The PDK used here is ASAP7 with modified .lib files: the timing, capacitance and power values were changed, while the .lef, .gds and wire RC files are unchanged. All results below are for the modified .lib, and differ from what the original PDK gives.

$ cat src/rtl/bt_loader_pkg.sv
// Shared types and constants for the Bluetooth program loader.
package bt_loader_pkg;

    localparam int         LEN_W     = 16;
    localparam logic [7:0] SYNC_BYTE = 8'hA5;

    typedef enum logic [2:0] {
        IDLE,
        LEN_LO,
        LEN_HI,
        DATA,
        WRITE,
        CSUM,
        DONE,
        ERROR
    } loader_state_t;

    typedef enum logic [1:0] {
        RX_IDLE,
        RX_START,
        RX_DATA,
        RX_STOP
    } rx_state_t;

endpackage

$ cat src/rtl/bt_program_loader_uart_rx.sv
// 8N1 UART receiver: 2-flop synchronizer, start confirm at half bit, centre sampling.
// byte_valid / frame_err are one-cycle pulses issued at the stop-bit centre.
module uart_rx
    import bt_loader_pkg::*;
#(
    parameter int CLK_FREQ = 50_000_000,
    parameter int BAUD     = 9600
) (
    input  logic       clk,
    input  logic       rst_n,
    input  logic       rx,
    output logic [7:0] byte_data,
    output logic       byte_valid,
    output logic       frame_err
);

    localparam int            BIT_CYC  = CLK_FREQ / BAUD;
    localparam int            CW       = $clog2(BIT_CYC);
    localparam logic [CW-1:0] BIT_RLD  = CW'(BIT_CYC - 1);
    localparam logic [CW-1:0] HALF_RLD = CW'(BIT_CYC / 2 - 1);

    logic [1:0]    sync_q;
    logic          prev_q;
    logic          rx_s;
    rx_state_t     state_q, state_d;
    logic [CW-1:0] cnt_q, cnt_d;
    logic [2:0]    bit_q, bit_d;
    logic [7:0]    shift_q, shift_d;
    logic          valid_q, valid_d;
    logic          err_q, err_d;

    assign rx_s = sync_q[1];

    always_ff @(posedge clk) begin
        if (!rst_n) begin
            sync_q  <= 2'b11;
            prev_q  <= 1'b1;
            state_q <= RX_IDLE;
            cnt_q   <= '0;
            bit_q   <= '0;
            shift_q <= '0;
            valid_q <= 1'b0;
            err_q   <= 1'b0;
        end else begin
            sync_q  <= {sync_q[0], rx};
            prev_q  <= rx_s;
            state_q <= state_d;
            cnt_q   <= cnt_d;
            bit_q   <= bit_d;
            shift_q <= shift_d;
            valid_q <= valid_d;
            err_q   <= err_d;
        end
    end

    // Start needs a high-to-low edge, so a line held low after a bad stop bit is not re-read as a start.
    always_comb begin
        state_d = state_q;
        cnt_d   = cnt_q;
        bit_d   = bit_q;
        shift_d = shift_q;
        valid_d = 1'b0;
        err_d   = 1'b0;
        case (state_q)
            RX_IDLE: begin
                if (prev_q && !rx_s) begin
                    state_d = RX_START;
                    cnt_d   = HALF_RLD;
                end
            end
            RX_START: begin
                if (cnt_q != '0) begin
                    cnt_d = cnt_q - CW'(1);
                end else if (!rx_s) begin
                    state_d = RX_DATA;
                    cnt_d   = BIT_RLD;
                    bit_d   = '0;
                end else begin
                    state_d = RX_IDLE;
                end
            end
            RX_DATA: begin
                if (cnt_q != '0) begin
                    cnt_d = cnt_q - CW'(1);
                end else begin
                    shift_d = {rx_s, shift_q[7:1]};
                    cnt_d   = BIT_RLD;
                    bit_d   = bit_q + 3'd1;
                    if (bit_q == 3'd7) state_d = RX_STOP;
                end
            end
            RX_STOP: begin
                if (cnt_q != '0) begin
                    cnt_d = cnt_q - CW'(1);
                end else begin
                    valid_d = rx_s;
                    err_d   = !rx_s;
                    state_d = RX_IDLE;
                end
            end
            default: state_d = RX_IDLE;
        endcase
    end

    assign byte_data  = shift_q;
    assign byte_valid = valid_q;
    assign frame_err  = err_q;

endmodule

$ cat src/rtl/bt_program_loader.sv
// Frame parser that writes a serial program image into instruction memory and holds the CPU meanwhile.
// Define BT_LOADER_CSUM_EN to expect and check a trailing XOR checksum byte.
module bt_program_loader
    import bt_loader_pkg::*;
#(
    parameter int CLK_FREQ    = 50_000_000,
    parameter int BAUD        = 9600,
    parameter int MEM_DEPTH   = 1024,
    parameter int TIMEOUT_CYC = CLK_FREQ / 10
) (
    input  logic        clk,
    input  logic        rst_n,
    input  logic        rx,
    output logic [31:0] prog_addr,
    output logic [31:0] prog_data,
    output logic        prog_we,
    output logic        cpu_hold,
    output logic        load_done,
    output logic        load_error
);

    localparam int             TW        = $clog2(TIMEOUT_CYC + 1);
    localparam logic [TW-1:0]  TMO_RLD   = TW'(TIMEOUT_CYC - 1);
    localparam logic [LEN_W:0] DEPTH_MAX = (LEN_W + 1)'(MEM_DEPTH);

    logic [7:0]       byte_data;
    logic             byte_valid, frame_err;

    loader_state_t    state_q, state_d;
    logic [LEN_W-1:0] len_q, len_d, idx_q, idx_d, addr_q, addr_d;
    logic [LEN_W-1:0] len_new, idx_inc;
    logic [1:0]       bcnt_q, bcnt_d;
    logic [31:0]      asm_q, asm_d, data_q, data_d;
    logic [TW-1:0]    tmo_q, tmo_d;
    logic             we_q, we_d, hold_q, hold_d, done_q, done_d, err_q, err_d;
    logic             in_frame;
`ifdef BT_LOADER_CSUM_EN
    logic [7:0]       csum_q, csum_d;
`endif

    uart_rx #(.CLK_FREQ(CLK_FREQ), .BAUD(BAUD)) u_rx (
        .clk        (clk),
        .rst_n      (rst_n),
        .rx         (rx),
        .byte_data  (byte_data),
        .byte_valid (byte_valid),
        .frame_err  (frame_err)
    );

    assign len_new  = {byte_data, len_q[7:0]};
    assign idx_inc  = idx_q + LEN_W'(1);
    assign in_frame = (state_q == LEN_LO) || (state_q == LEN_HI) || (state_q == DATA) ||
                      (state_q == WRITE)  || (state_q == CSUM);

    always_ff @(posedge clk) begin
        if (!rst_n) begin
            state_q <= IDLE;
            len_q   <= '0;
            idx_q   <= '0;
            addr_q  <= '0;
            bcnt_q  <= '0;
            asm_q   <= '0;
            data_q  <= '0;
            tmo_q   <= '0;
            we_q    <= 1'b0;
            hold_q  <= 1'b0;
            done_q  <= 1'b0;
            err_q   <= 1'b0;
`ifdef BT_LOADER_CSUM_EN
            csum_q  <= '0;
`endif
        end else begin
            state_q <= state_d;
            len_q   <= len_d;
            idx_q   <= idx_d;
            addr_q  <= addr_d;
            bcnt_q  <= bcnt_d;
            asm_q   <= asm_d;
            data_q  <= data_d;
            tmo_q   <= tmo_d;
            we_q    <= we_d;
            hold_q  <= hold_d;
            done_q  <= done_d;
            err_q   <= err_d;
`ifdef BT_LOADER_CSUM_EN
            csum_q  <= csum_d;
`endif
        end
    end

    always_comb begin
        state_d = state_q;
        len_d   = len_q;
        idx_d   = idx_q;
        addr_d  = addr_q;
        bcnt_d  = bcnt_q;
        asm_d   = asm_q;
        data_d  = data_q;
        we_d    = 1'b0;
        hold_d  = hold_q;
        done_d  = done_q;
        err_d   = err_q;
`ifdef BT_LOADER_CSUM_EN
        csum_d  = csum_q;
`endif
        if (byte_valid)         tmo_d = TMO_RLD;
        else if (tmo_q != '0)   tmo_d = tmo_q - TW'(1);
        else                    tmo_d = tmo_q;

        case (state_q)
            IDLE, DONE, ERROR: begin
                if (byte_valid && byte_data == SYNC_BYTE) begin
                    state_d = LEN_LO;
                    done_d  = 1'b0;
                    err_d   = 1'b0;
                    hold_d  = 1'b1;
                    idx_d   = '0;
`ifdef BT_LOADER_CSUM_EN
                    csum_d  = '0;
`endif
                end
            end
            LEN_LO: begin
                if (byte_valid) begin
                    len_d[7:0] = byte_data;
                    state_d    = LEN_HI;
                end
            end
            LEN_HI: begin
                if (byte_valid) begin
                    len_d  = len_new;
                    bcnt_d = '0;
                    if ({1'b0, len_new} > DEPTH_MAX) begin
                        state_d = ERROR;
                        err_d   = 1'b1;
                    end else if (len_new == '0) begin
`ifdef BT_LOADER_CSUM_EN
                        state_d = CSUM;
`else
                        state_d = DONE;
                        done_d  = 1'b1;
                        hold_d  = 1'b0;
`endif
                    end else begin
                        state_d = DATA;
                    end
                end
            end
            DATA: begin
                if (byte_valid) begin
                    case (bcnt_q)
                        2'd0:    asm_d[7:0]   = byte_data;
                        2'd1:    asm_d[15:8]  = byte_data;
                        2'd2:    asm_d[23:16] = byte_data;
                        default: asm_d[31:24] = byte_data;
                    endcase
`ifdef BT_LOADER_CSUM_EN
                    csum_d = csum_q ^ byte_data;
`endif
                    bcnt_d = bcnt_q + 2'd1;
                    if (bcnt_q == 2'd3) begin
                        state_d = WRITE;
                        we_d    = 1'b1;
                        addr_d  = idx_q;
                        data_d  = asm_d;
                    end
                end
            end
            WRITE: begin
                idx_d = idx_inc;
                if (idx_inc == len_q) begin
`ifdef BT_LOADER_CSUM_EN
                    state_d = CSUM;
`else
                    state_d = DONE;
                    done_d  = 1'b1;
                    hold_d  = 1'b0;
`endif
                end else begin
                    state_d = DATA;
                end
            end
`ifdef BT_LOADER_CSUM_EN
            CSUM: begin
                if (byte_valid) begin
                    if (byte_data == csum_q) begin
                        state_d = DONE;
                        done_d  = 1'b1;
                        hold_d  = 1'b0;
                    end else begin
                        state_d = ERROR;
                        err_d   = 1'b1;
                    end
                end
            end
`endif
            default: state_d = IDLE;
        endcase

        // Line faults and stalls abort the frame wherever it is; cpu_hold stays asserted.
        if (in_frame && (frame_err || (tmo_q == '0 && !byte_valid))) begin
            state_d = ERROR;
            err_d   = 1'b1;
            done_d  = 1'b0;
            hold_d  = 1'b1;
            we_d    = 1'b0;
        end
    end

    assign prog_addr  = {{(32 - LEN_W){1'b0}}, addr_q};
    assign prog_data  = data_q;
    assign prog_we    = we_q;
    assign cpu_hold   = hold_q;
    assign load_done  = done_q;
    assign load_error = err_q;

endmodule

$ cat config.mk
export PLATFORM = asap7
export DESIGN_NAME = bt_program_loader
export DESIGN_NICKNAME = d
export VERILOG_FILES = /design/src/rtl/bt_loader_pkg.sv /design/src/rtl/bt_program_loader_uart_rx.sv /design/src/rtl/bt_program_loader.sv
export SDC_FILE = /design/constraint.sdc
export NUM_CORES = 1
export LEC_CHECK = 0
export ABC_AREA = 1
export BUFFER_PORTS_ARGS = -buffer_cell BUFx4_ASAP7_75t_R
export CAP_MARGIN = 20
export CORE_ASPECT_RATIO = 0.7
export CORE_UTILIZATION = 45
export CORNER = TC
export CTS_CLUSTER_DIAMETER = 40
export DETAILED_ROUTE_END_ITERATION = 6
export PLACE_DENSITY = 0.69
export SYNTH_ARGS = -nofsm -noshare
export SYNTH_HDL_FRONTEND = slang
export SYNTH_SLANG_ARGS = --single-unit
export TC_NLDM_LIB_FILES = /design/modified/asap7sc7p5t_AO_RVT_TT_nldm_211120.lib /design/modified/asap7sc7p5t_INVBUF_RVT_TT_nldm_220122.lib /design/modified/asap7sc7p5t_OA_RVT_TT_nldm_211120.lib /design/modified/asap7sc7p5t_SIMPLE_RVT_TT_nldm_211120.lib /design/modified/asap7sc7p5t_SEQ_RVT_TT_nldm_220123.lib
$ cat constraint.sdc
# times in ps, capacitances in fF
create_clock -name clk -period 730 [get_ports clk]
set_input_delay 73 -clock clk [delete_from_list [all_inputs] [get_ports clk]]
set_output_delay 73 -clock clk [all_outputs]
set_load 1 [all_outputs]
$ cat asap7_excerpts/config.mk
# Excerpt of asap7/config.mk
# The design's config.mk overrides what is set with ?=.
export DONT_USE_CELLS          = *x1p*_ASAP7* *xp*_ASAP7*
export DONT_USE_CELLS          += SDF* ICG*
export IO_PLACER_H             ?= M4
export IO_PLACER_V             ?= M5
export MIN_ROUTING_LAYER       ?= M2
export MIN_CLK_ROUTING_LAYER   ?= M4
export MAX_ROUTING_LAYER       ?= M7
$ cat asap7_excerpts/tech.lef
# Excerpt of asap7/lef/asap7_tech_1x_201209.lef
LAYER M1
  TYPE ROUTING ;
  DIRECTION VERTICAL ;
  PITCH 0.036 ;
  WIDTH 0.018 ;
END M1
LAYER M2
  TYPE ROUTING ;
  DIRECTION HORIZONTAL ;
  WIDTH 0.018 ;
  PITCH 0.045 0.036 ;
END M2
LAYER M3
  TYPE ROUTING ;
  DIRECTION VERTICAL ;
  PITCH 0.036 ;
  WIDTH 0.018 ;
END M3
LAYER M4
  TYPE ROUTING ;
  DIRECTION HORIZONTAL ;
  PITCH 0.048 ;
  WIDTH 0.024 ;
END M4
LAYER M5
  TYPE ROUTING ;
  DIRECTION VERTICAL ;
  PITCH 0.048 ;
  WIDTH 0.024 ;
END M5
LAYER M6
  TYPE ROUTING ;
  DIRECTION HORIZONTAL ;
  PITCH 0.064 ;
  WIDTH 0.032 ;
END M6
LAYER M7
  TYPE ROUTING ;
  DIRECTION VERTICAL ;
  PITCH 0.064 ;
  WIDTH 0.032 ;
  TYPE ROUTING ;
  DIRECTION VERTICAL ;
END M7
# Excerpt of asap7/lef/asap7sc7p5t_28_R_1x_220121a.lef
SITE asap7sc7p5t
  CLASS CORE ;
  SIZE 0.054 BY 0.270 ;
END asap7sc7p5t
$ cat asap7_excerpts/setRC.tcl
# Excerpt of asap7/setRC.tcl
# Resistance in kohm and capacitance in fF, per um of wire. Final timing uses extracted values instead.
set_layer_rc -layer M2 -resistance 4.62311E-02 -capacitance 1.84542E-01
set_layer_rc -layer M3 -resistance 3.63251E-02 -capacitance 1.53955E-01
set_layer_rc -layer M4 -resistance 2.03083E-02 -capacitance 1.89434E-01
set_layer_rc -layer M5 -resistance 1.93005E-02 -capacitance 1.71593E-01
set_layer_rc -layer M6 -resistance 1.18619E-02 -capacitance 1.76146E-01
set_layer_rc -layer M7 -resistance 1.25311E-02 -capacitance 1.47030E-01
set_wire_rc -signal -resistance 3.23151E-02 -capacitance 1.73323E-01
set_wire_rc -clock -resistance 5.13971E-02 -capacitance 1.44549E-01
$ cat asap7_excerpts/modified/cells.lib
/* modified .lib (not the original values) */
/* Excerpt of the modified library that the flow read. It holds, for a selection of cell families,
   the type with the most total area after synthesis (run 1). It also covers part of the worst setup
   path after layout (run 1). Delay tables are given for some arcs of that path, cut to the rows and
   columns near its slews and loads. Further tables are examples, with their first few index points
   only. Units and nominal conditions, the same in each file, are given once. Other cells,
   attributes and tables are omitted. */
/* /design/modified/asap7sc7p5t_AO_RVT_TT_nldm_211120.lib (modified) */
library (asap7sc7p5t_AO_RVT_TT_nldm_211120) {
  delay_model : table_lookup;
  capacitive_load_unit (1,ff);
  leakage_power_unit : "1pW";
  time_unit : "1ps";
  voltage_unit : "1V";
  nom_voltage : 0.7;
  lu_table_template (delay_template_7x7_x1) {
    variable_1 : input_net_transition;
    variable_2 : total_output_net_capacitance;
  }
  power_lut_template (power_template_7x7_x1) {
    variable_1 : input_transition_time;
    variable_2 : total_output_net_capacitance;
  }
  cell (AOI21x1_ASAP7_75t_R) {
    area : 0.11664;
    leakage_power () {
      value : 102.837;
    }
    pin (Y) {
      direction : output;
      function : "(!A1 * !B) + (!A2 * !B)";
      timing () {
        related_pin : "A2";
        timing_sense : negative_unate;
        timing_type : combinational;
        cell_rise (delay_template_7x7_x1) {
          index_1 ("160, 320");
          index_2 ("0.36, 0.72");
          values ( \
            "26.396, 29.8994", \
            "35.732, 40.2749" \
          );
        }
      }
      internal_power () {
        related_pin : "B";
        when : "(!A1 * !A2)";
        rise_power (power_template_7x7_x1) {
          index_1 ("5, 10");
          index_2 ("0.36, 0.72");
          values ( \
            "0.464192, 0.471415", \
            "0.453679, 0.462662" \
          );
        }
      }
    }
    pin (A1) {
      direction : input;
      capacitance : 0.85664;
      rise_capacitance : 0.846099;
      fall_capacitance : 0.85664;
    }
    pin (A2) {
      direction : input;
      capacitance : 0.741733;
      rise_capacitance : 0.741733;
      fall_capacitance : 0.741098;
    }
    pin (B) {
      direction : input;
      capacitance : 0.873465;
      rise_capacitance : 0.873465;
      fall_capacitance : 0.871948;
    }
  }
}
/* /design/modified/asap7sc7p5t_INVBUF_RVT_TT_nldm_220122.lib (modified) */
library (asap7sc7p5t_INVBUF_RVT_TT_nldm_211120) {
  lu_table_template (delay_template_7x7_x1) {
    variable_1 : input_net_transition;
    variable_2 : total_output_net_capacitance;
  }
  cell (BUFx2_ASAP7_75t_R) {
    area : 0.0729;
    leakage_power () {
      value : 218.282;
    }
    pin (Y) {
      direction : output;
      function : "A";
      timing () {
        related_pin : "A";
        timing_sense : positive_unate;
        timing_type : combinational;
        cell_rise (delay_template_7x7_x1) {
          index_1 ("5, 10");
          index_2 ("1.44, 2.88");
          values ( \
            "16.1108, 19.265", \
            "17.8019, 20.8899" \
          );
        }
      }
    }
    pin (A) {
      direction : input;
      capacitance : 0.544965;
      rise_capacitance : 0.544965;
      fall_capacitance : 0.544915;
    }
  }
  cell (INVx1_ASAP7_75t_R) {
    area : 0.04374;
    leakage_power () {
      value : 46.0429;
    }
    pin (Y) {
      direction : output;
      function : "!A";
      timing () {
        related_pin : "A";
        timing_sense : negative_unate;
        timing_type : combinational;
        cell_rise (delay_template_7x7_x1) {
          index_1 ("40, 80, 160");
          index_2 ("5.76, 11.52");
          values ( \
            "35.9657, 56.2617", \
            "48.8876, 70.1579", \
            "67.2937, 95.49" \
          );
        }
        cell_fall (delay_template_7x7_x1) {
          index_1 ("80, 160, 320");
          index_2 ("5.76, 11.52, 23.04");
          values ( \
            "42.4282, 61.2326, 94.6422", \
            "57.3555, 82.9163, 121.042", \
            "76.7955, 112.21, 164.185" \
          );
        }
      }
    }
    pin (A) {
      direction : input;
      capacitance : 0.570334;
      rise_capacitance : 0.570334;
      fall_capacitance : 0.570075;
    }
  }
}
/* /design/modified/asap7sc7p5t_OA_RVT_TT_nldm_211120.lib (modified) */
library (asap7sc7p5t_OA_RVT_TT_nldm_211120) {
  lu_table_template (delay_template_7x7_x1) {
    variable_1 : input_net_transition;
    variable_2 : total_output_net_capacitance;
  }
  power_lut_template (power_template_7x7_x1) {
    variable_1 : input_transition_time;
    variable_2 : total_output_net_capacitance;
  }
  cell (OA21x2_ASAP7_75t_R) {
    area : 0.10206;
    leakage_power () {
      value : 165.374;
    }
    pin (Y) {
      direction : output;
      function : "(A1 * B) + (A2 * B)";
      timing () {
        related_pin : "A1";
        timing_sense : positive_unate;
        timing_type : combinational;
        cell_rise (delay_template_7x7_x1) {
          index_1 ("5, 10");
          index_2 ("1.44, 2.88");
          values ( \
            "17.459, 20.5115", \
            "18.7178, 21.7683" \
          );
        }
      }
      internal_power () {
        related_pin : "B";
        when : "(!A1 * A2)";
        rise_power (power_template_7x7_x1) {
          index_1 ("5, 10");
          index_2 ("1.44, 2.88");
          values ( \
            "0.317519, 0.332863", \
            "0.31075, 0.325631" \
          );
        }
      }
    }
    pin (A1) {
      direction : input;
      capacitance : 0.482575;
      rise_capacitance : 0.476016;
      fall_capacitance : 0.482575;
    }
    pin (A2) {
      direction : input;
      capacitance : 0.508855;
      rise_capacitance : 0.508014;
      fall_capacitance : 0.508855;
    }
    pin (B) {
      direction : input;
      capacitance : 0.498209;
      rise_capacitance : 0.498209;
      fall_capacitance : 0.491647;
    }
  }
}
/* /design/modified/asap7sc7p5t_SIMPLE_RVT_TT_nldm_211120.lib (modified) */
library (asap7sc7p5t_SIMPLE_RVT_TT_nldm_211120) {
  lu_table_template (delay_template_7x7_x1) {
    variable_1 : input_net_transition;
    variable_2 : total_output_net_capacitance;
  }
  cell (AND3x1_ASAP7_75t_R) {
    area : 0.08748;
    leakage_power () {
      value : 147.11;
    }
    pin (Y) {
      direction : output;
      function : "(A * B * C)";
      timing () {
        related_pin : "C";
        timing_sense : positive_unate;
        timing_type : combinational;
        cell_rise (delay_template_7x7_x1) {
          index_1 ("40, 80, 160");
          index_2 ("5.76, 11.52, 23.04, 46.08");
          values ( \
            "51.1692, 74.0579, 119.489, 210.214", \
            "56.0574, 79.0223, 124.483, 215.224", \
            "62.7533, 85.8418, 131.498, 222.377" \
          );
        }
      }
    }
    pin (A) {
      direction : input;
      capacitance : 0.477702;
      rise_capacitance : 0.477173;
      fall_capacitance : 0.477702;
    }
    pin (B) {
      direction : input;
      capacitance : 0.447942;
      rise_capacitance : 0.447942;
      fall_capacitance : 0.438292;
    }
    pin (C) {
      direction : input;
      capacitance : 0.447355;
      rise_capacitance : 0.447355;
      fall_capacitance : 0.436814;
    }
  }
  cell (NAND2x1_ASAP7_75t_R) {
    area : 0.08748;
    leakage_power () {
      value : 91.2355;
    }
    pin (Y) {
      direction : output;
      function : "(!A) + (!B)";
      timing () {
        related_pin : "A";
        timing_sense : negative_unate;
        timing_type : combinational;
        cell_rise (delay_template_7x7_x1) {
          index_1 ("5, 10");
          index_2 ("0.72, 1.44, 2.88");
          values ( \
            "12.0374, 15.4759, 22.1824", \
            "14.0273, 17.5786, 24.2628" \
          );
        }
      }
    }
    pin (A) {
      direction : input;
      capacitance : 0.881263;
      rise_capacitance : 0.881263;
      fall_capacitance : 0.849034;
    }
    pin (B) {
      direction : input;
      capacitance : 0.881395;
      rise_capacitance : 0.88007;
      fall_capacitance : 0.881395;
    }
  }
  cell (NOR2x1_ASAP7_75t_R) {
    area : 0.08748;
    leakage_power () {
      value : 65.6502;
    }
    pin (Y) {
      direction : output;
      function : "(!A * !B)";
      timing () {
        related_pin : "A";
        timing_sense : negative_unate;
        timing_type : combinational;
        cell_rise (delay_template_7x7_x1) {
          index_1 ("5, 10");
          index_2 ("0.72, 1.44, 2.88");
          values ( \
            "11.3003, 14.7164, 21.4461", \
            "13.1311, 16.5741, 23.3388" \
          );
        }
      }
    }
    pin (A) {
      direction : input;
      capacitance : 0.86117;
      rise_capacitance : 0.828819;
      fall_capacitance : 0.86117;
    }
    pin (B) {
      direction : input;
      capacitance : 0.874775;
      rise_capacitance : 0.874775;
      fall_capacitance : 0.872651;
    }
  }
  cell (OR3x1_ASAP7_75t_R) {
    area : 0.08748;
    leakage_power () {
      value : 88.9079;
    }
    pin (Y) {
      direction : output;
      function : "(A) + (B) + (C)";
      timing () {
        related_pin : "A";
        timing_sense : positive_unate;
        timing_type : combinational;
        cell_rise (delay_template_7x7_x1) {
          index_1 ("5, 10");
          index_2 ("0.72, 1.44");
          values ( \
            "11.442, 14.0739", \
            "12.8831, 15.51" \
          );
        }
      }
    }
    pin (A) {
      direction : input;
      capacitance : 0.615169;
      rise_capacitance : 0.615169;
      fall_capacitance : 0.612988;
    }
    pin (B) {
      direction : input;
      capacitance : 0.575184;
      rise_capacitance : 0.563413;
      fall_capacitance : 0.575184;
    }
    pin (C) {
      direction : input;
      capacitance : 0.575482;
      rise_capacitance : 0.562612;
      fall_capacitance : 0.575482;
    }
  }
  cell (TIELOx1_ASAP7_75t_R) {
    area : 0.04374;
    leakage_power () {
      value : 2.21849;
    }
    pin (L) {
      direction : output;
      function : "0";
    }
  }
  cell (XOR2x2_ASAP7_75t_R) {
    area : 0.16038;
    leakage_power () {
      value : 186.65;
    }
    pin (Y) {
      direction : output;
      function : "(A * !B) + (!A * B)";
      timing () {
        related_pin : "A";
        timing_sense : positive_unate;
        timing_type : combinational;
        when : "!B";
        cell_rise (delay_template_7x7_x1) {
          index_1 ("5, 10, 20");
          index_2 ("1.44, 2.88");
          values ( \
            "31.3564, 36.6743", \
            "32.9984, 38.3127", \
            "36.0431, 41.3326" \
          );
        }
      }
    }
    pin (A) {
      direction : input;
      capacitance : 0.893212;
      rise_capacitance : 0.813973;
      fall_capacitance : 0.893212;
    }
    pin (B) {
      direction : input;
      capacitance : 0.94287;
      rise_capacitance : 0.94287;
      fall_capacitance : 0.935407;
    }
  }
}
/* /design/modified/asap7sc7p5t_SEQ_RVT_TT_nldm_220123.lib (modified) */
library (asap7sc7p5t_SEQ_RVT_TT_nldm_220123) {
  lu_table_template (delay_template_7x7) {
    variable_1 : input_net_transition;
    variable_2 : total_output_net_capacitance;
  }
  power_lut_template (passive_power_template_7x1) {
    variable_1 : input_transition_time;
  }
  cell (DFFHQNx1_ASAP7_75t_R) {
    area : 0.2916;
    leakage_power () {
      value : 232.034;
    }
    pin (QN) {
      direction : output;
      function : "IQN";
      timing () {
        related_pin : "CLK";
        timing_sense : non_unate;
        timing_type : rising_edge;
        cell_fall (delay_template_7x7) {
          index_1 ("10, 20");
          index_2 ("5.76, 11.52, 23.04, 46.08");
          values ( \
            "59.95, 76.8638, 108.163, 169.56", \
            "62.635, 79.5546, 110.848, 172.24" \
          );
        }
      }
    }
    pin (CLK) {
      direction : input;
      capacitance : 0.441504;
      rise_capacitance : 0.441254;
      fall_capacitance : 0.441504;
      internal_power () {
        when : "(!D * !QN)";
        fall_power (passive_power_template_7x1) {
          index_1 ("5, 10, 20");
          values ( \
            "0.797633, 0.792863, 0.784663" \
          );
        }
      }
    }
    pin (D) {
      direction : input;
      capacitance : 0.519704;
      rise_capacitance : 0.519704;
      fall_capacitance : 0.516807;
    }
    ff (IQN,IQNN) {
      clocked_on : "CLK";
      next_state : "!D";
    }
  }
}
Results with the modified .lib:
# --- Word level (Yosys, flattened, before mapping) ---
# Cells that the tools add are included.
totals:
  out_inout_bits: 68
  input_bits: 3
  ff_bits: 175
classes:
  n_reduce_logical: 45
  magnitude_cmp: 1
  mux: 58
  n_eq_ne: 39
  add_sub_neg: 5
  bitwise_logic: 6
ops:
  columns: ["operator", "count"]
  rows:
  - ["13-bit two-way mux", 5]
  - ["13-bit one-hot mux with 4 select lines", 1]
  - ["23-bit two-way mux", 2]
  - ["8-bit two-way mux", 5]
  - ["3-bit two-way mux", 12]
  - ["16-bit one-hot mux with 2 select lines", 1]
  - ["23-bit zero test", 1]
  - ["23-bit nonzero test", 1]
  - ["23-bit by 1-bit subtractor with 23-bit output (second input constant)", 1]
  - ["3-bit by 1-bit inequality test with 1-bit output (second input constant)", 7]
  - ["16-bit by 1-bit adder with 16-bit output (second input constant)", 1]
  - ["16-bit equality test", 1]
  - ["16-bit by 11-bit > comparator with 1-bit output (second input constant)", 1]
  - ["16-bit zero test", 1]
  - ["16-bit two-way mux", 1]
  - ["2-bit two-way mux", 8]
  - ["8-bit one-hot mux with 2 select lines", 1]
  - ["3-bit equality test (second input constant)", 5]
  - ["1-bit two-way mux", 15]
  - ["3-bit one-hot mux with 5 select lines", 1]
  - ["2-bit by 1-bit inequality test with 1-bit output (second input constant)", 7]
  - ["13-bit nonzero test", 1]
  - ["13-bit by 1-bit subtractor with 13-bit output (second input constant)", 1]
  - ["2-bit inequality test (second input constant)", 6]
  - ["31 further kinds", 68]

# --- Longest topological paths before layout ---
# Gate-level depths: netlist (run 1).
depth:
  word_depth: 8
  depth_mapped: 12
  mapped_depth_nobuf: 12

# --- Cells and area by module ---
# Synthesis (run 1) repeated with hierarchy kept, for this count alone.
unflattened:
  cells_unflattened: 1136
  area_unflattened_um2: 135.142
by_module_without_submodules:
  columns: ["module", "seq_area_each_um2", "area_each_um2", "n_inst", "cells_each"]
  rows:
  - ["bt_program_loader", 39.658, 109.131, 1, 919]
  - ["uart_rx", 9.040, 26.011, 1, 217]

# --- Least setup slack after synthesis (run 1) ---
# OpenSTA, ideal clock, no wires.
synth_path:
  path_type: "register to register"
  startpoint: "register u_rx.cnt_q[1]"
  endpoint: "register u_rx.cnt_q[7]"
  setup_ps: 17.5
  path_stages_with_launch: 12
  synth_period_minus_slack_ps: 331.4
  setup_slack_ps: 398.6
  arrival_ps: 314.0
  cell_sequence: "DFFHQNx1 AND3x2 AND3x4 AND3x4 NAND2x2 OR4x1 OR2x2 BUFx3 OAI21x1 BUFx6f NAND2x1 AOI21x1"
synth_via:
  elab_chain_cells: 3
synth_rtl:
  columns: ["item", "line", "rtl"]
  rows:
  - ["from (decl)", "bt_program_loader_uart_rx.sv:26", "logic [CW-1:0] cnt_q, cnt_d;"]
  - ["from (signal assigned)", "bt_program_loader_uart_rx.sv:48", "cnt_q <= cnt_d;"]
  - ["13-bit by 1-bit subtractor with 13-bit output or 13-bit nonzero test (tied branches)", null, null]
  - ["13-bit two-way mux (tied with other cells)", "bt_program_loader_uart_rx.sv:93", "if (cnt_q != '0) begin"]
  - ["13-bit one-hot mux with 4 select lines or 3-bit AND reduction (tied branches)", null, null]
# Parallel ways exist; a longest one is shown, timed or not. The select of a mux whose other input is x is not followed.
# A chain may end at the register's enable or synchronous reset.

# --- Worst setup path after layout (run 1) ---
layout_path:
  startpoint: "register u_rx.valid_q (netlist: u_rx.byte_valid)"
  endpoint: "register asm_q[3]"
layout_via:
  elab_chain_cells: 1
layout_rtl:
  columns: ["item", "line", "rtl"]
  rows:
  - ["from (decl)", "bt_program_loader_uart_rx.sv:29", "logic valid_q, valid_d;"]
  - ["from (signal assigned)", "bt_program_loader_uart_rx.sv:51", "valid_q <= valid_d;"]
  - ["2-bit AND reduction (no source line)", null, null]
  - ["to (signal assigned)", "bt_program_loader.sv:78", "asm_q <= asm_d;"]
  - ["to (decl)", "bt_program_loader.sv:33", "logic [31:0] asm_q, asm_d, data_q, data_d;"]
# Every way passes these cells.

# --- Use of the excerpt's cells after synthesis (run 1) ---
synth_cells_by_type:
  columns: ["cell_type", "count", "total_area_um2"]
  rows:
  - ["DFFHQNx1", 167, 48.697]
  - ["AOI21x1", 105, 12.247]
  - ["OA21x2", 86, 8.777]
  - ["AND3x1", 87, 7.611]
  - ["INVx1", 173, 7.567]
  - ["BUFx2", 77, 5.613]
  - ["NAND2x1", 62, 5.424]
  - ["NOR2x1", 60, 5.249]
  - ["OR3x1", 28, 2.449]
  - ["XOR2x2", 8, 1.283]
  - ["TIELOx1", 1, 0.044]
  - ["other types (22)", 259, 27.265]
  - ["total", 1113, 132.226]

# --- Worst setup path after layout (run 1), arc by arc ---
# Extracted parasitics: loads include the wires, and delays are computed at the effective capacitance, not at the whole load.
layout_launch:
  path_type: "register to register"
  launch_clock_arrival_ps: 81.2
layout_arcs:
  columns: ["cell_type", "arc", "edge_in_out", "wire_delay_in_ps", "input_slew_ps", "load_cap_fF", "cell_delay_ps"]
  rows:
  - ["DFFHQNx1", "CLK to QN", "rise to fall", 0.0, 15.0, 12.44, 80.0]
  - ["INVx1", "A to Y", "fall to rise", 0.9, 82.4, 8.41, 58.9]
  - ["AND3x1", "C to Y", "rise to rise", 0.3, 80.9, 16.43, 96.0]
  - ["INVx1", "A to Y", "rise to fall", 1.0, 157.5, 22.28, 113.9]
  - ["AOI21x1", "A2 to Y", "fall to rise", 6.5, 169.9, 0.60, 29.3]
layout_path_end:
  arrival_ps: 468.2
  t_required_ps: 793.3
  setup_slack_ps: 325.1

Results with the modified .lib:
==> results of run 1 <==
-- how the worst max path moves through the flow --
stage | startpoint | endpoint | slack (ps) | depth (start not counted)
6_report | u_rx.byte_valid | asm_q[3] | 325 | 4
3_5_place_dp | u_rx.byte_valid | asm_q[16] | 334 | 4
4_1_cts | u_rx.byte_valid | asm_q[14] | 327 | 4
5_1_grt | u_rx.byte_valid | asm_q[14] | 302 | 4
3_3_place_gp | u_rx.byte_valid | asm_q[16] | 339 | 4
2_1_floorplan | u_rx.cnt_q[1] | u_rx.cnt_q[7] | 399 | 11
-- worst register-to-register path, delay by kind of cell, from the launching register on --
kind | cells | stage delay, ps
DFF | 1 | 80
and+or+nand+nor | 1 | 96
AOI/OAI and AO/OA | 1 | 36
buffers and inverters | 2 | 175
-- through the flow --
step | hold WS, ps | worst slack, ps | cell area (um2) | utilization
after floorplan | 39.4 | 399 | 133 | -
after global placement | 39.5 | 339 | 136 | 0.474
after detailed placement | 39.9 | 334 | 136 | 0.474
after CTS | 16.6 | 327 | 141 | 0.493
after global routing | 14.7 | 302 | 141 | 0.493
final | 19.6 | 325 | 141 | 0.493
-- synthesized netlist by cell type --
| cell type | n |
|---|---|
| AND2x2 | 15 |
| AND3x1 | 87 |
| AND3x2 | 1 |
| AND3x4 | 2 |
| AND4x1 | 2 |
| AO21x1 | 117 |
| AO22x1 | 1 |
| AO32x1 | 1 |
| AOI211x1 | 5 |
| AOI21x1 | 105 |
| AOI22x1 | 2 |
| BUFx2 | 77 |
| BUFx3 | 1 |
| BUFx6f | 1 |
| DFFHQNx1 | 167 |
| INVx1 | 173 |
| INVx2 | 1 |
| NAND2x1 | 62 |
| NAND2x2 | 1 |
| NAND3x1 | 12 |
| NOR2x1 | 60 |
| OA211x2 | 12 |
| OA21x2 | 86 |
| OA31x2 | 2 |
| OAI21x1 | 54 |
| OAI22x1 | 3 |
| OR2x2 | 13 |
| OR3x1 | 28 |
| OR4x1 | 6 |
| OR5x1 | 5 |
| TIELOx1 | 1 |
| XNOR2x2 | 2 |
| XOR2x2 | 8 |
-- layout by cell type, fill, tap and decap left out, types with 12 or more instances in the layout --
| master | instances |
|---|---|
| AND3x1 | 87 |
| AND2x2 | 15 |
| DFFHQNx1 | 167 |
| AOI21x1 | 105 |
| INVx1 | 172 |
| AO21x1 | 117 |
| BUFx10 | 17 |
| NOR2x1 | 60 |
| OAI21x1 | 54 |
| BUFx4 | 55 |
| OR3x1 | 28 |
| OR2x2 | 13 |
| OA21x2 | 86 |
| NAND3x1 | 12 |
| TIELOx1 | 16 |
| OA211x2 | 12 |
| NAND2x1 | 62 |
-- layout make-up --
class | count | area, um2
Clock inverter | 8 | 0.948
Multi-Input combinational cell | 692 | 70.0
Clock buffer | 24 | 4.42
Tap cell | 104 | 3.03
Tie cell | 16 | 0.700
Inverter | 174 | 7.64
Timing Repair Buffer | 57 | 5.77
Fill cell | 1497 | 145
Sequential cell | 167 | 48.7
-- logic make-up after synthesis --
group                     after synthesis  share of synthesized area
AOI/OAI and AO/OA                     388                      0.312
buffers and inverters                 253                      0.102
and+or+nand+nor                       294                      0.205
other                                   1                   0.000331
DFF                                   167                      0.368
xor gates and xnor gates               10                     0.0121
-- sequential cells by signal, summed over array words and instances, names as in the netlist, 2 cells and up --
| register | count |
|---|---|
| addr_q | 16 |
| asm_q | 24 |
| bcnt_q | 2 |
| idx_q | 16 |
| len_q | 16 |
| prog_data | 32 |
| state_q | 3 |
| tmo_q | 23 |
| u_rx.bit_q | 3 |
| u_rx.byte_data | 8 |
| u_rx.cnt_q | 13 |
| u_rx.state_q | 2 |
| u_rx.sync_q | 2 |
-- power groups by stage --
stage               Combinational [mW]  Clock [mW]  Sequential, mW
CTS                              0.392       0.250           0.470
global route                     0.411       0.258           0.471
detailed placement               0.391           0           0.482
finish                           0.392       0.247           0.469
global placement                 0.389           0           0.481
floorplan                        0.372           0           0.478
-- layer usage --
layer / GRT usage / share of wire / vias up
M1: - / - / 3680
M2: 0.213 / 0.48 / 4858
M3: 0.136 / 0.43 / 378
M4: 0.0188 / 0.068 / 65
M5: 0.0224 / 0.024 / 0
M6: 0 / 0 / 0
M7: 0 / 0 / -
==> impl_metrics.toml, run 1 <==
[status]
status = "finished, final reports clean"

[power_and_ir_drop]
power_mw = 1.11
cellLeakagePower_nw = 147
powerDensity_nw_per_um2 = 7850
ir_drop_mv = 3.00
pwr-share-seq = 0.424
p_comb_frac = 0.354
p_int_mw = 0.798
switchingPower_mw = 0.310
p_clk_frac = 0.223
switching_share = 0.280

[clock_network]
cts_setup_buffers = 0
clk_path_buf_depth = 2
hold_buffers = 0
cts_root_buffer = "BUFx4"
post_cts_resize_count = 0
cts.sinks = 167
clk_pin_slew_worst_paths_ps = 15
cts-htree-levels = 4
clk_latency_ps = 82
cts_tree = "done"
cts_buffers = 17

[drt]
drt-m2-wl_mm = 1.13
ant_nets = 0
drc = 0
dr_total_vias = 8981
dr.first_iter.drc_count = 231
viasPerCell = 7.23
drt_first_pass_iters = 3
dr_wl_m3_mm = 1.01
wl_per_cell_um = 1.90
wl_mm = 2.36
wl_m4_um = 161

[cells_and_area]
drive_above_1_share = 0.205
diodes = 0
nets = 1128
stdcell_count = 1242
syn_to_final_growth_pct = 6.80

[critical_path]
rr_startpoint = "u_rx.byte_valid"
start_kind = "register"
crit_required_ps = 793
critical-path-max-stage-delay_ps = 114
regToRegSetupSlack_ps = 325
worstReg2RegEnd = "asm_q[3]"
cp-end-kind = "register"
path_buf_inv = 2
cp_slowest_cell = "INVx1"
worst_path_most_repeated_cell = "INVx1"
worstPathMaxFanout = 26
crit_path_cell_trace = "INVx1, AND3x1, INVx1, AOI21x1"
path_delay_family = "buffers and inverters"
arrival_ps = 468
crit_type = "reg2reg"
ff2ff_path_depth = 4

[sta]
finClkSkew_ps = 5.58
tns_ps = 0
rsz0062_at_grt = "no"
slew_viol_final = 0
post-route-min-period_ps = 405
slew_headroom = 0.290
fin_crit_sh = 0.555
clock.fmax_mhz = 2470
worst_pin_slew_ps = 227
setup_viol = 0
hold_viol_final = 0

[place]
io_buffers = 54
dp_cells = 1210
place.gp.congestion = 0.542
dp_hpwl_mm = 1.67

[global_route]
grt.overflow.total = 0
grt_pass1_wl_mm = 3.87
gr-usage-all-layers = 0.0795
grt_pass1_vias = 8045
grt_max_degree = 73

[logic_synthesis]
synthTopCellsByArea = "DFFHQNx1 37%, AOI21x1 9.3%, AO21x1 7.7%, OA21x2 6.6%, AND3x1 5.8%"
synth-seq-cells = 167
seq_area_frac_synth = 0.368
yosysUniqueCellTypes = 33
syn_area_um2 = 132
yosys_warnings = 1
yosysTopAreaCell = "DFFHQNx1"
synth_cells = 1113
synth_top_area_share = 0.368
avgSynthCellArea_um2 = 0.119

[die]
rows = 52
die_area_um2 = 367
core_area_um2 = 287
start_util = 0.461
ios = 71
die_h_um = 16.3
dieWidth_um = 22.5

[min_path]
hp-class = "in2reg"
min_from = "rx"
min_path_cells = 2
hold_end = "u_rx.sync_q[0]"

[flow_run]
cap_violations = 0
No activity file was read; power rests on OpenSTA's default activity.
==> run 2, diff against run 1 <==
==> constraint.sdc (replaced) <==
# times in ps, capacitances in fF
create_clock -name clk -period 381 [get_ports clk]
set_input_delay 38.1 -clock clk [delete_from_list [all_inputs] [get_ports clk]]
set_output_delay 38.1 -clock clk [all_outputs]
set_load 1 [all_outputs]
Results with the modified .lib:
==> run 2 against run 1 <==
Maximum frequency rose by 16%. Power rose by 93%. Critical endpoint is now tmo_q[11]. Sequential cell count did not move. Cell count rose by 1.0%. Die area did not move. Sequential power rose by 91%. Worst setup slack got worse by 290 ps. Sequential share of layout area fell by 0.34 points. Clock power rose by 91%. Design area rose by 0.99%. Clock-buffer cell count did not move. Clock skew rose by 2.0 ps. Largest cell class unchanged.
==> impl_metrics.toml, run 2 (synthesized netlist as in run 1, its figures left out) <==
[critical_path]
cp_slowest_cell = "DFFHQNx1"
worstPathMaxFanout = 10
start_kind = "register"
path_buf_inv = 2
path_delay_family = "simple AND/OR/NAND/NOR gates"
arrival_ps = 421
regToRegSetupSlack_ps = 32
ff2ff_path_depth = 10
crit_required_ps = 453
critical-path-max-stage-delay_ps = 50
crit_type = "reg2reg"
worst_path_most_repeated_cell = "AND3x1"
crit_path_cell_trace = "AND3x1, AND3x1, AND3x1, INVx1, OR3x1, OR3x1, NOR2x1, INVx2, OAI21x1, AOI21x1"
cp-end-kind = "register"
rr_startpoint = "tmo_q[0]"
worstReg2RegEnd = "tmo_q[11]"

[sta]
clock.fmax_mhz = 2870
slew_headroom = 0.382
finClkSkew_ps = 7.61
hold_viol_final = 0
tns_ps = 0
fin_crit_sh = 0.916
slew_viol_final = 0
setup_viol = 0
finalWorstSetupSlack_ps = 32.2
rsz0062_at_grt = "no"
worst_pin_slew_ps = 198
post-route-min-period_ps = 349

[die]
core_area_um2 = 287
die_area_um2 = 367
die_h_um = 16.3
rows = 52
ios = 71
start_util = 0.461
dieWidth_um = 22.5

[clock_network]
clk_path_buf_depth = 2
cts_buffers = 17
cts_setup_buffers = 0
cts_tree = "done"
cts_root_buffer = "BUFx4"
cts-htree-levels = 4
cts.sinks = 167
post_cts_resize_count = 0
clk_pin_slew_worst_paths_ps = 14
clk_latency_ps = 84

[drt]
dr.first_iter.drc_count = 226
dr_total_vias = 9143
wl_mm = 2.43
viasPerCell = 7.29
drt_first_pass_iters = 4
drc = 0
wl_per_cell_um = 1.94
ant_nets = 0

[global_route]
grt_max_degree = 50
grt_pass1_vias = 8230
gr-usage-all-layers = 0.0818
grt.overflow.total = 0
grt_pass1_wl_mm = 3.95

[power_and_ir_drop]
cellLeakagePower_nw = 150
ir_drop_mv = 4.72
powerDensity_nw_per_um2 = 15000

[cells_and_area]
final_util = 0.498
final_common_cell = "INVx1"
diodes = 0
syn_to_final_growth_pct = 7.86
most-common-layout-cells = "172 x INVx1, 167 x DFFHQNx1, 117 x AO21x1"
drive_above_1_share = 0.214
nets = 1142
largest_reg_flops = 32

[min_path]
min_from = "rst_n"
min_path_cells = 3
hold_end = "u_rx.sync_q[1]"
hp-class = "in2reg"

[place]
place.gp.congestion = 0.543
dp_hpwl_mm = 1.72
io_buffers = 54
dp_slack_ps = 36.2

[flow_run]
cap_violations = 0

[status]
status = "finished, final reports clean"
## run 2: per-layer routing
metal / wire [um] / share of wire / GRT usage
M6: 0 / 0 / 0
M3: 1050 / 0.43 / 0.143
M7: 0 / 0 / 0
M5: 56 / 0.023 / 0.0232
M4: 186 / 0.077 / 0.0189
M2: 1140 / 0.47 / 0.215
## run 2: worst max-delay path by stage
stage,from,to,cells past startpoint
4_1_cts,tmo_q[0],tmo_q[9],10
3_5_place_dp,idx_q[0],state_q[2],10
2_1_floorplan,u_rx.cnt_q[1],u_rx.cnt_q[7],11
3_3_place_gp,idx_q[0],state_q[2],10
6_report,tmo_q[0],tmo_q[11],10
5_1_grt,tmo_q[0],tmo_q[11],10
## run 2: final cells by class
class | instances | area (um2)
Inverter | 174 | 7.64
Tap cell | 104 | 3.03
Sequential cell | 167 | 48.7
Timing Repair Buffer | 71 | 7.01
Tie cell | 16 | 0.700
Multi-Input combinational cell | 692 | 70.0
Clock inverter | 7 | 1.14
Fill cell | 1471 | 144
Clock buffer | 24 | 4.39
## run 2: per-stage QoR
| step | instances | area [um2] | total power, mW | hold WS, ps |
|---|---|---|---|---|
| global placement | 1221 | 137 | 1.68 | 40.9 |
| floorplan | 1128 | 133 | 1.63 | 39.4 |
| global route | 1255 | 143 | 2.20 | 9.45 |
| detailed placement | 1221 | 137 | 1.69 | 41.8 |
| finish | 1255 | 143 | 2.14 | 11.6 |
| CTS | 1255 | 143 | 2.15 | 9.00 |
## run 2: power by group
| part | internal (mW) | switching, mW |
|---|---|---|
| clock network | 0.277 | 0.195 |
| registers | 0.853 | 0.0449 |
| logic | 0.409 | 0.362 |
## run 2: worst reg2reg max path, delay by kind of cell, from the launching register on
family,cells,stage delay [ps]
simple gates,6,209
buf+inv,2,58
flops,1,50
compound gates,2,24
## run 2: repair_timing
action / 4_1_cts / 5_1_grt
hold endpoints to repair: 3 / 0
endpoints found under the setup margin: 0 / 0
hold buffers: 3 / 0
==> run 3, diff against run 2 <==
--- a/config.mk
+++ b/config.mk
@@ -16,5 +16,7 @@
 export PLACE_DENSITY = 0.69
 export SYNTH_ARGS = -nofsm -noshare
 export SYNTH_HDL_FRONTEND = slang
+export SYNTH_HIERARCHICAL = 1
+export SYNTH_MINIMUM_KEEP_SIZE = 0
 export SYNTH_SLANG_ARGS = --single-unit
 export TC_NLDM_LIB_FILES = /design/modified/asap7sc7p5t_AO_RVT_TT_nldm_211120.lib /design/modified/asap7sc7p5t_INVBUF_RVT_TT_nldm_220122.lib /design/modified/asap7sc7p5t_OA_RVT_TT_nldm_211120.lib /design/modified/asap7sc7p5t_SIMPLE_RVT_TT_nldm_211120.lib /design/modified/asap7sc7p5t_SEQ_RVT_TT_nldm_220123.lib
Results with the modified .lib:
==> run 3 against run 2 <==
Cell count rose by 1.5%. Register-to-register slack improved by 19 ps. Clock-buffer cell count fell by 2. First-iteration DRC count fell by 12%. Sequential power rose by 2%. Worst setup slack improved by 19 ps. Non-clock buffer count fell by 3. Critical path depth rose by 2. Power rose by 4.7%. Design area rose by 1.4%.
==> impl_metrics.toml, run 3 <==
[status]
status = "finished, final reports clean"

[cells_and_area]
nets = 1158
drive_above_1_share = 0.247
largest_reg_flops = 32
diodes = 0
final_area_um2 = 145
syn_to_final_growth_pct = 7.00
final_common_cell = "INVx1"
most-common-layout-cells = "187 x INVx1, 167 x DFFHQNx1, 113 x AO21x1"

[sta]
slew_viol_final = 0
fin_hold_ws_ps = 14.0
setup_viol = 0
slew_headroom = 0.473
hold_viol_final = 0
worst_pin_slew_ps = 168
fin_crit_sh = 0.865
tns_ps = 0
rsz0062_at_grt = "no"
post-route-min-period_ps = 330
clock.fmax_mhz = 3030
finClkSkew_ps = 5.72

[global_route]
gr-usage-all-layers = 0.0848
grt_max_degree = 65
grt.overflow.total = 0
grt_pass1_wl_mm = 4.15
grt_pass1_vias = 8394

[critical_path]
critical-path-max-stage-delay_ps = 63
cp-end-kind = "register"
ff2ff_path_depth = 12
rr_startpoint = "idx_q[2]"
cp_slowest_cell = "DFFHQNx1"
regToRegSetupSlack_ps = 51
arrival_ps = 399
worstReg2RegEnd = "cpu_hold"
crit_required_ps = 451
crit_path_cell_trace = "OR3x1, BUFx3, NOR2x1, AND4x1, OA21x2, INVx1, AOI21x1, NAND2x1, OAI21x1, NAND2x1, OAI21x1, AOI21x1"
start_kind = "register"
worstPathMaxFanout = 6
path_buf_inv = 2
path_delay_family = "simple AND/OR/NAND/NOR gates"
crit_type = "reg2reg"

[clock_network]
cts-htree-levels = 4
cts_setup_buffers = 0
hold_buffers = 2
cts.sinks = 167
clk_pin_slew_worst_paths_ps = 16
cts_buffers = 17
clk_path_buf_depth = 2
clk_latency_ps = 81
post_cts_resize_count = 0
cts_root_buffer = "BUFx4"
cts_tree = "done"

[drt]
drt_first_pass_iters = 4
wl_m4_um = 200
dr.first_iter.drc_count = 199
wl_per_cell_um = 2.01
dr_total_vias = 9392
dr_wl_m3_mm = 1.10
ant_nets = 0
drc = 0
drt-m2-wl_mm = 1.20
viasPerCell = 7.37
wl_mm = 2.56

[min_path]
min_from = "rst_n"
hp-class = "in2reg"
hold_end = "idx_q[9]"
min_path_cells = 2

[die]
ios = 71
die_area_um2 = 375
rows = 53
start_util = 0.457
core_area_um2 = 296
die_h_um = 16.5
dieWidth_um = 22.7

[logic_synthesis]
yosysTopAreaCell = "DFFHQNx1"
yosys_warnings = 33
synth_cells = 1136
synthArstFlopShare = 0
synth.most_common_cell = "INVx1"
yosysUniqueCellTypes = 37
synthTopCellsByArea = "DFFHQNx1 36%, AOI21x1 9.0%, OA21x2 7.6%, AO21x1 7.3%, INVx1 6.1%"
synth-seq-cells = 167
avgSynthCellArea_um2 = 0.119
synth_common_cells = "188 x INVx1, 167 x DFFHQNx1, 113 x AO21x1, 104 x AOI21x1, 101 x OA21x2"
synth_top_area_share = 0.360
syn_area_um2 = 135
seq_area_frac_synth = 0.360
synth_flop_cell = "DFFHQNx1"

[power_and_ir_drop]
p_comb_frac = 0.378
switchingPower_mw = 0.644
p_int_mw = 1.60
pwr-share-seq = 0.408
switching_share = 0.287
ir_drop_mv = 5.09
cellLeakagePower_nw = 154
powerDensity_nw_per_um2 = 15500
p_clk_frac = 0.214

[flow_run]
cap_violations = 0

[place]
io_buffers = 54
placedInstanceArea_um2 = 139
dp_hpwl_mm = 1.83
place.gp.congestion = 0.573
==> run 3: through the flow <==
step           utilization  power [mW]  setup slack [ps]  std cells
2_1_floorplan            -        1.73              86.9       1151
3_3_place_gp         0.469        1.78              62.1       1240
3_5_place_dp         0.469        1.78              58.3       1240
4_1_cts              0.489        2.24              54.3       1274
5_1_grt              0.489        2.31              37.8       1274
6_report             0.489        2.24              51.4       1274
==> run 3: logic make-up (layout without fill, tap and decap cells) <==
group           Yosys count  in the layout  synth area share
xor+xnor                  5              5           0.00593
compound gates          406            406             0.318
simple gates            282            282             0.203
buf+inv                 275            292             0.112
flops                   167            167             0.360
other cells               1             16          0.000324
==> run 3: routing by layer <==
layer / vias up / global-route usage / share of wire
M1: 3748 / - / -
M2: 5091 / 0.228 / 0.47
M3: 481 / 0.149 / 0.43
M4: 72 / 0.0228 / 0.078
M5: 0 / 0.0167 / 0.022
M6: 0 / 0 / 0
M7: - / 0 / 0
==> run 3: cell type report <==
class	count	area (um2)
clock buffer	22	4.17
clock inverter	10	1.44
fill	1497	151
inverter	192	8.47
multi-input combinational	693	71.2
sequential	167	48.7
tap	106	3.09
tie	16	0.700
timing repair buffer	68	6.82
==> run 3: power by group through the flow <==
stage / clock network, mW / registers, mW / logic (mW)
2_1_floorplan: 0 / 0.932 / 0.803
3_3_place_gp: 0 / 0.939 / 0.837
3_5_place_dp: 0 / 0.940 / 0.843
4_1_cts: 0.483 / 0.916 / 0.845
5_1_grt: 0.500 / 0.918 / 0.888
6_report: 0.480 / 0.915 / 0.847
==> run 3: worst max-delay path by stage <==
stage	from	endpoint	slack, ps	depth (start not counted)
after floorplan	idx_q[0]	load_done	87	13
after detailed placement	idx_q[2]	load_done	58	10
final	idx_q[2]	cpu_hold	51	12
after global routing	idx_q[2]	cpu_hold	38	11
after global placement	idx_q[2]	load_done	62	10
after CTS	idx_q[2]	cpu_hold	54	12
